File: src/rtl/shift_op_pkg.sv
// shift_op_pkg: op and state encodings shared by the shift sequencer
package shift_op_pkg;
  localparam logic [1:0] OP_ROR  = 2'b00;
  localparam logic [1:0] OP_ROL  = 2'b01;
  localparam logic [1:0] OP_ASR  = 2'b10;
  localparam logic [1:0] OP_LOAD = 2'b11;
  localparam logic [1:0] S_IDLE  = 2'd0;
  localparam logic [1:0] S_LOAD  = 2'd1;
  localparam logic [1:0] S_SHIFT = 2'd2;
  localparam logic [1:0] S_DONE  = 2'd3;
endpackage

File: src/rtl/shift_down_counter.sv
// shift_down_counter: loadable down-counter that stops at zero
module shift_down_counter #(
  parameter int CNT_W = 3
) (
  input  logic             clock,
  input  logic             reset,
  input  logic             load,
  input  logic             dec,
  input  logic [CNT_W-1:0] value,
  output logic [CNT_W-1:0] count,
  output logic             zero
);
  assign zero = count == '0;
  // load has priority; decrement saturates at zero so the count never wraps
  always_ff @(posedge clock or posedge reset)
    if (reset) count <= '0;
    else if (load) count <= value;
    else if (dec && !zero) count <= count - CNT_W'(1);
endmodule

File: src/rtl/shift_op_controller.sv
// shift_op_controller: loads an operand into the rotating register, then issues the requested shifts
module shift_op_controller
  import shift_op_pkg::*;
#(
  parameter int WIDTH = 8,
  parameter int CNT_W = 3
) (
  input  logic             clock,
  input  logic             reset,
  input  logic             start,
  input  logic [1:0]       op,
  input  logic [CNT_W-1:0] amount,
  input  logic [WIDTH-1:0] data_in,
  input  logic [WIDTH-1:0] q_in,
  output logic             busy,
  output logic             done,
  output logic             ParallelLoadn,
  output logic             RotateRight,
  output logic             ASRight,
  output logic [WIDTH-1:0] Data_IN
);
  logic [1:0]       state, state_nx, op_q;
  logic [WIDTH-1:0] operand_q;
  logic [CNT_W-1:0] amount_q, count;
  logic             zero, shifting;
  assign shifting = state == S_SHIFT;
  shift_down_counter #(.CNT_W(CNT_W)) u_cnt (
    .clock(clock),
    .reset(reset),
    .load (state == S_LOAD),
    .dec  (shifting),
    .value(amount_q),
    .count(count),
    .zero (zero)
  );
  // load-only or zero-amount commands skip SHIFT; the last shift edge is the one seeing count==1
  always_comb
    state_nx = state == S_IDLE  ? (start ? S_LOAD : S_IDLE)
             : state == S_LOAD  ? ((op_q != OP_LOAD && amount_q != '0) ? S_SHIFT : S_DONE)
             : state == S_SHIFT ? ((count == CNT_W'(1) || zero) ? S_DONE : S_SHIFT)
             : S_IDLE;
  // state register and command capture on the accepting edge
  always_ff @(posedge clock or posedge reset)
    if (reset) begin
      state     <= S_IDLE;
      op_q      <= '0;
      amount_q  <= '0;
      operand_q <= '0;
    end else begin
      state <= state_nx;
      if (state == S_IDLE && start) begin
        op_q      <= op;
        amount_q  <= amount;
        operand_q <= data_in;
      end
    end
  assign busy          = state == S_LOAD || shifting;
  assign done          = state == S_DONE;
  assign ParallelLoadn = shifting;
  assign RotateRight   = shifting && (op_q == OP_ROR || op_q == OP_ASR);
  assign ASRight       = shifting && op_q == OP_ASR;
  assign Data_IN       = state == S_LOAD ? operand_q : q_in;
endmodule

File: config.mk
export PLATFORM = asap7
export DESIGN_NAME = shift_op_controller
export DESIGN_NICKNAME = d
export VERILOG_FILES = /design/src/rtl/shift_op_pkg.sv /design/src/rtl/shift_down_counter.sv /design/src/rtl/shift_op_controller.sv
export SDC_FILE = /design/constraint.sdc
export NUM_CORES = 1
export LEC_CHECK = 0
export CORE_ASPECT_RATIO = 0.9
export CORE_UTILIZATION = 60
export CORNER = BC
export CTS_CLUSTER_DIAMETER = 25
export DETAILED_ROUTE_END_ITERATION = 10
export DONT_BUFFER_PORTS = 1
export PLACE_DENSITY_LB_ADDON = 0.08
export SETUP_SLACK_MARGIN = 2.0
export SLEW_MARGIN = 25
export SYNTH_ARGS = -nofsm -noshare
export SYNTH_HDL_FRONTEND = slang
export SYNTH_SLANG_ARGS = --single-unit
File: constraint.sdc
# times in ps, capacitances in fF
create_clock -name clock -period 325 [get_ports clock]
set_clock_uncertainty 15 [all_clocks]
set_input_delay 65 -clock clock [delete_from_list [all_inputs] [get_ports clock]]
set_output_delay 65 -clock clock [all_outputs]
set_load 0.5 [all_outputs]
==> metrics, run 1 <==
YS warnings=1; Post-Route WL=267 um; DRT antenna net count=0; register area=6.823 um2; setup ws final=61.49 ps; gpl congestion=0.5070; final setup vio count=0; fill count=142; Max-cap violations=0; Synth Instances=between 100 and 150; Clock transition at path regs=23 ps; most common cell in the netlist=DFFASRHQNx1; HP Start=op[0]; n_diodes=0; Clock Latency Late Sink=33 ps; period utilization=81.08%; first-pass GRT wire length=around 430 um; nets@finish=154; wire length on M3=between 100 and 150 um; Crit. Startpoint=state[0]$_DFF_PP0_; wire length per cell=1.638 um; Worst EP arrival=about 180 ps; DP Area=16.48 um2; crit start category=register; vias in the first global route=1006; Post-CTS Resized=0; area leader, netlist=DFFASRHQNx1; die extent in y=6.774 um; DIE WIDTH=7.304 um; row cnt=17; Yosys cell types=23; H-tree depth reported by CTS=1; WHS=roughly 17 ps; post-synthesis sequential area ratio=about 45%; Hold Path Class=input pin to register; FF-to-FF Start=state[0]$_DFF_PP0_; register bit total from synthesis=18; CTS tree=built; status=completed; critical path fanouts, max=14; Commonest cells post-synth=DFFASRHQNx1 (18), INVx1 (16), OA21x2 (14); Fin Setup TNS=0 ps; CTS buffer count=3; dpl hpwl=206 um; clk buf depth=2; maximum VDD drop=between 8000 and 9000 uV; P_leak=8.435 nW; top area cells in the synthesized netlist=DFFASRHQNx1 (45%), OA21x2 (9.4%), OR2x2 (7.5%), AND3x1 (6.3%), AO21x1 (5.2%); Final Max Tran Viols=0; Fin. Hold Viols=0; die footprint=between 40 and 50 um2; M4 WL post-DR=~42 um; M2 Routed Length=86 um; Top Metal Used=M5; synthesized area=15.19 um2; total gr overflow=0; Slew @ Worst Pin=112.1 ps; min Tclk post-route=263.5 ps; WP data required=245 ps; CTS root buffer=BUFx2; FFs w/ async S/R, synth=100.0%; Design Area, Final=16.87 um2; pre-CTS setup slack=102.8 ps; area share of the largest cell type after synthesis=44.91%; synth-to-layout area growth=11.04%; multi-input logic area=6.882 um2; maximum clock frequency=3795 MHz; Setup CP Type=register to output port; ys flop type=DFFASRHQNx1; initial core utilization=63.19%; share of cells above drive strength 1=37.21%; unrepaired setup endpoints after global routing=no; worst rel slew slack=64.96%; Core Area=24.04 um2; Post-route DRC=0; CTS Hold Bufs=0; Mapped Avg Cell Area=0.1356 um2; 1st-iter DRT viols=39; largest net degree at the start of global routing=19; routed vias/inst=just over 6; Sink Count=18; Power Dens Cells=27940 nW/um2; number of port buffers=0; Global Route Usage Sum=6.962%; postcts setup bufs=0; Pre-antenna DRT Iters=2; Vias=between 900 and 1000; num ports=37; CP Capture Type=output port
[layout by cell type (no fill, tap or decap), drive strengths merged]
cell       count
AND2           4
AND3          12
AO21           9
AOI21          1
BUF            6
DFFASRHQN     18
INV           18
NAND2          4
NAND3          1
NOR2           2
OA21          14
OA211          3
OA22           1
OAI21          2
OR2           13
OR3            2
TIEHI         18
XOR2           1
[metrics by stage]
step | total power, W | util [%] | cells
floorplan | 0.0004139 | - | 129
global placement | 0.0004187 | 68.53 | 159
detailed placement | 0.0004222 | 68.53 | 159
CTS | 0.0004734 | 70.16 | 163
global route | 0.0004881 | 70.16 | 163
finish | 0.0004714 | 70.16 | 163
[area by class of cell]
type                            instances  share of cell area [%]
Timing Repair Buffer                    2                   1.037
Inverter                               18                   4.840
Tap cell                               34                   5.877
Sequential cell                        18                   40.45
Multi-Input combinational cell         69                   40.80
Tie cell                               18                   4.667
Clock buffer                            4                   2.334
[metal layers]
metal,vias up,GRT usage [%]
M4,23,4.021
M1,374,-
M7,-,0
M2,525,14.77
M3,76,13.36
M5,0,2.192
M6,0,0
[final timing paths]
kind | slack (ps) | to | cells past startpoint
min reg2reg | 34 | operand_q[6]$_DFFE_PP0P_ | 2
max in group asynchronous | 248 | operand_q[6]$_DFFE_PP0P_ | 1
min | 17 | op_q[0]$_DFFE_PP0P_ | 1
max reg2reg | 139 | state[0]$_DFF_PP0_ | 4
min in group asynchronous | 25 | operand_q[4]$_DFFE_PP0P_ | 1
max | 61 | Data_IN[7] | 4
[sequential cells by signal, summed over array words and instances, names as in the netlist]
signal	flops
amount_q	3
op_q	2
operand_q	8
state	2
u_cnt.count	3
[power breakdown]
| group | leakage [nW] | total [W] | internal (W) | switching [W] |
|---|---|---|---|---|
| clock network | 0.283 | 0.0000526 | 0.0000263 | 0.0000263 |
| logic | 5.97 | 0.000246 | 0.000122 | 0.000124 |
| registers | 2.18 | 0.000173 | 0.000149 | 0.0000234 |
| total | 8.44 | 0.000471 | 0.000298 | 0.000174 |
[worst max-delay path, cell delays in order (launching register included)]
cell,delay [ps]
DFFASRHQNx1,42
BUFx3,26
INVx1,35
NAND2x2,26
AO21x1,18
[logic make-up after synthesis]
family | synth area share [%]
compound gates | 20.15
flops | 44.91
xor+xnor | 1.056
simple gates | 24.09
buf+inv | 9.501
other cells | 0.2879
No activity file was read; power rests on OpenSTA's default activity.
==> inputs of run 2 (changes only) <==
==> constraint.sdc (replaced) <==
# times in ps, capacitances in fF
create_clock -name clock -period 270 [get_ports clock]
set_clock_uncertainty 15 [all_clocks]
set_input_delay 54 -clock clock [delete_from_list [all_inputs] [get_ports clock]]
set_output_delay 54 -clock clock [all_outputs]
set_load 0.5 [all_outputs]
==> run 2 against run 1 <==
Sequential cell count unchanged. Register-to-register slack lost 56 ps. Worst setup slack got worse by 30 ps. Largest power group unchanged. Cell count is the same. Combinational power up 18%. Via count did not move. Highest routed layer unchanged. Core utilization is the same. Critical path type unchanged. First-iteration DRC count down 33%. Sequential power grew 23%.
==> metrics, run 2 (same netlist as run 1, synthesis figures left out) <==
routed vias/inst=between 6 and 7; Crit path largest cell delay=56 ps; Pint=0.0003581 W; Logic pwr share=51.3%; critical-path cell list=INVx1, NAND2x2, AO21x1; Sink Count=18; maximum VDD drop=11510 uV; dpl hpwl=slightly below 200 um; Vias=998; Hold Path Class=input pin to register; CTS buffer count=3; DRT antenna net count=0; row cnt=17; total gr overflow=0; share of cells above drive strength 1=37.21%; CTS Hold Bufs=0; Power Dens Cells=33660 nW/um2; vias in the first global route=982; final setup vio count=0; clk buf depth=2; die footprint=between 40 and 50 um2; unrepaired setup endpoints after global routing=no; WP data required=roughly 200 ps; post-layout power=0.0005678 W; Clock transition at path regs=23 ps; Post-route DRC=0; M4 WL post-DR=37 um; CTS root buffer=BUFx2; Post-CTS Resized=0; Largest regs=operand_q x8, amount_q x3, u_cnt.count x3; wire length per cell=1.613 um; synth-to-layout area growth=11.04%; clock share of power=11.3%; Worst EP arrival=170 ps; pre-CTS setup slack=70.87 ps; Fin. Hold Viols=0; n_diodes=0; period utilization=88.43%; CP delay by family, top=flip-flops; Max-cap violations=0; Slew @ Worst Pin=112.2 ps; Post-Route WL=263 um; CTS tree=built; most frequent cells in the layout=DFFASRHQNx1 (18), TIEHIx1 (18), INVx1 (16), OA21x2 (14), OR2x2 (13); setup ws final=31.23 ps; postcts setup bufs=0; Design Area, Final=approximately 17 um2; wire length on M3=119 um; M2 Routed Length=approximately 90 um; Biggest register=operand_q; largest net degree at the start of global routing=19; Slowest-stage cell, CP=DFFASRHQNx1; initial core utilization=between 60% and 70%; Final Max Tran Viols=0; status=completed; number of port buffers=0; WHS=5.850 ps; H-tree depth reported by CTS=1; DP Area=16.48 um2; Clock Latency Late Sink=~34 ps; P_leak=between 8 and 9 nW; worst rel slew slack=roughly two thirds; Core Area=approximately 24 um2; max reg flops=8; 1st-iter DRT viols=26; Setup CP Type=register to output port; DIE WIDTH=approximately 7.3 um; Buf+Inv Stages, Crit Path=1; crit start category=register; num ports=37; die extent in y=6.774 um; Seq pwr share=37.4%; Global Route Usage Sum=under 10%; critical path fanouts, max=11; CP Capture Type=output port; NetSw=roughly 0.00021 W; Fin Setup TNS=0 ps; first-pass GRT wire length=between 400 and 500 um; min Tclk post-route=around 240 ps; Sw Ratio=36.93%; maximum clock frequency=4188 MHz; nets@finish=154; gpl congestion=0.5125; Pre-antenna DRT Iters=4
-- run 2: power by group through the flow --
| stage | clock (W) | sequential [W] | combinational, W |
|---|---|---|---|
| 6_report | 0.0000643 | 0.000212 | 0.000291 |
| 5_1_grt | 0.0000665 | 0.000215 | 0.000306 |
| 4_1_cts | 0.0000643 | 0.000212 | 0.000293 |
| 3_5_place_dp | 0 | 0.000216 | 0.000291 |
| 3_3_place_gp | 0 | 0.000215 | 0.000289 |
| 2_1_floorplan | 0 | 0.000214 | 0.000285 |
-- run 2: cell type report --
class | count | area [um2]
Fill cell | 135 | 7.173
Multi-Input combinational cell | 69 | 6.882
Sequential cell | 18 | 6.823
Tap cell | 34 | 0.9914
Inverter | 18 | 0.8165
Tie cell | 18 | 0.7873
Clock buffer | 4 | 0.3937
Timing Repair Buffer | 2 | 0.1750
-- run 2: per-layer routing --
| layer | part of all wire, % | GRT usage (%) |
|---|---|---|
| M2 | 34 | 14.89 |
| M3 | 45 | 14.03 |
| M4 | 14 | 3.584 |
| M5 | 6.1 | 2.831 |
| M6 | 0 | 0 |
| M7 | 0 | 0 |
-- run 2: worst paths after layout --
check                                              start                        to  slack, ps  depth (start not counted)
max in group asynchronous                          reset  operand_q[5]$_DFFE_PP0P_        204                          1
worst min-delay path                               op[0]       op_q[0]$_DFFE_PP0P_          6                          1
worst min register to register  operand_q[6]$_DFFE_PP0P_  operand_q[6]$_DFFE_PP0P_         35                          2
worst max register to register        state[1]$_DFF_PP0_  operand_q[0]$_DFFE_PP0P_         84                          4
min in group asynchronous                          reset  operand_q[3]$_DFFE_PP0P_         14                          1
worst max-delay path                  state[0]$_DFF_PP0_                Data_IN[7]         31                          3
-- run 2: worst reg2reg max path, stage delays in order, from the launching register on --
cell         delay (ps)
DFFASRHQNx1          48
BUFx3                30
NAND3x2              24
INVx2                33
OA21x2               23
-- run 2: stage by stage --
stage,cells,util [%]
finish,163,70.16
global placement,159,68.53
CTS,163,70.16
global route,163,70.16
detailed placement,159,68.53
floorplan,129,-
==> inputs of run 3 (changes only) <==
--- a/config.mk
+++ b/config.mk
@@ -12,6 +12,7 @@
 export DETAILED_ROUTE_END_ITERATION = 10
 export DONT_BUFFER_PORTS = 1
 export PLACE_DENSITY_LB_ADDON = 0.08
+export REMOVE_ABC_BUFFERS = 1
 export SETUP_SLACK_MARGIN = 2.0
 export SLEW_MARGIN = 25
 export SYNTH_ARGS = -nofsm -noshare
==> run 3 against run 2 <==
Worst setup slack got worse by 14 ps. Count of clock-buffer cells in the layout did not move. Combinational power down 2%. Largest cell class unchanged. Critical endpoint is now Data_IN[3].
==> metrics, run 3 (same netlist as run 1, synthesis figures left out) <==
DRT antenna net count=0; DP Area=16.48 um2; critical path fanouts, max=11; max reg flops=8; CTS tree=built; Pint=0.0003582 W; Sw Ratio=36.72%; Slew @ Worst Pin=roughly 110 ps; status=completed; terminus of the critical flop-to-flop path=state[0]$_DFF_PP0_; maximum clock frequency=3958 MHz; Crit. Startpoint=state[0]$_DFF_PP0_; Vias=roughly 990; crit start category=register; CTS Hold Bufs=0; setup ws final=around 17 ps; Global Route Usage Sum=6.545%; Design Area, Final=between 15 and 20 um2; clk buf depth=2; period utilization=about 94%; postcts setup bufs=0; die extent in y=6.774 um; Post-route DRC=0; worst reg-to-reg setup slack=86 ps; number of port buffers=0; Fin. Hold Viols=0; Largest regs=operand_q x8, amount_q x3, u_cnt.count x3; CTS root buffer=BUFx2; num ports=37; Non-Filler Instances=~160; n_diodes=0; wire length on M3=115 um; Seq pwr share=between 30% and 40%; DIE WIDTH=approximately 7.3 um; largest net degree at the start of global routing=19; 1st-iter DRT viols=41; row cnt=17; FF-to-FF Start=state[0]$_DFF_PP0_; Hold Path Class=input pin to register; wire length per cell=1.558 um; gpl congestion=0.5048; min Tclk post-route=252.6 ps; NetSw=0.0002078 W; CP Capture Type=output port; Post-CTS Resized=0; Fin Setup TNS=0 ps; nets@finish=between 150 and 200; synth-to-layout area growth=11.04%; Pre-antenna DRT Iters=3; Sink Count=18; share of cells above drive strength 1=between 30% and 40%; unrepaired setup endpoints after global routing=no; Biggest register=operand_q; WP data required=201 ps; first-pass GRT wire length=394 um; H-tree depth reported by CTS=1; final setup vio count=0; routed vias/inst=6.055; register area=6.823 um2; Final Max Tran Viols=0; Max-cap violations=0; Logic pwr share=approximately half; worst rel slew slack=66.44%; Worst EP arrival=roughly 180 ps; initial core utilization=a little over three fifths; pre-CTS setup slack=57.27 ps; Post-Route WL=between 200 and 300 um; die footprint=49.48 um2; M4 WL post-DR=29 um; most frequent cells in the layout=DFFASRHQNx1 (18), TIEHIx1 (18), INVx1 (16), OA21x2 (14), OR2x2 (13); multi-input logic area=6.882 um2; Power Dens Cells=33550 nW/um2; clock share of power=11.2%; M2 Routed Length=86 um; Core Area=~24 um2; maximum VDD drop=10880 uV; P_leak=8.435 nW; Clock transition at path regs=23 ps; CTS buffer count=3; dpl hpwl=roughly 200 um; Inst Count DP=between 150 and 200; CP Capture Point=Data_IN[3]; hold path cells=1; Setup CP Type=register to output port; Core Util, Final=approximately 70%; R2R depth=3; vias in the first global route=just under 1000; Clock Latency Late Sink=33 ps; total gr overflow=0; fill count=139
run 3: cell counts in the layout (fill, tap and decap cells not counted):
Identical to the previous run, type by type.
run 3: worst min path at each step:
stage                        startpoint                  endpoint  slack, ps
4_1_cts                           op[0]       op_q[0]$_DFFE_PP0P_          6
5_1_grt                           op[0]       op_q[0]$_DFFE_PP0P_          4
2_1_floorplan  operand_q[3]$_DFFE_PP0P_  operand_q[3]$_DFFE_PP0P_         33
3_5_place_dp   operand_q[6]$_DFFE_PP0P_  operand_q[6]$_DFFE_PP0P_         34
3_3_place_gp   operand_q[5]$_DFFE_PP0P_  operand_q[5]$_DFFE_PP0P_         34
6_report                          op[0]       op_q[0]$_DFFE_PP0P_          5
run 3: final cells by class:
cell class                      count  share of cell area [%]
Multi-Input combinational cell     69                   40.80
Sequential cell                    18                   40.45
Inverter                           18                   4.840
Tie cell                           18                   4.667
Clock buffer                        4                   2.334
Tap cell                           34                   5.877
Timing Repair Buffer                2                   1.037
run 3: worst max-delay path, stage by stage, from the launching register on:
cell and delay [ps]:
DFFASRHQNx1 66, INVx1 39, NAND2x2 26, AO21x1 18
run 3: power groups by stage:
stage / Combinational (W) / Clock [W] / Sequential [W]
6_report: 0.000286 / 0.0000637 / 0.000216
5_1_grt: 0.000301 / 0.0000666 / 0.000219
2_1_floorplan: 0.000237 / 0 / 0.000238
4_1_cts: 0.000288 / 0.0000640 / 0.000216
3_5_place_dp: 0.000288 / 0 / 0.000220
3_3_place_gp: 0.000284 / 0 / 0.000218
run 3: per-stage QoR:
step,power [W],hold slack [ps]
final,0.0005660,5.461
after global routing,0.0005866,3.895
after CTS,0.0005689,5.616
after detailed placement,0.0005078,34.08
after global placement,0.0005026,34.02
after floorplan,0.0004746,32.64
run 3: routing by layer:
layer	part of all wire (%)	track usage [%]
M2	34	14.29
M3	45	12.14
M4	11	2.797
M5	8.7	3.196
M6	0	0
M7	0	0
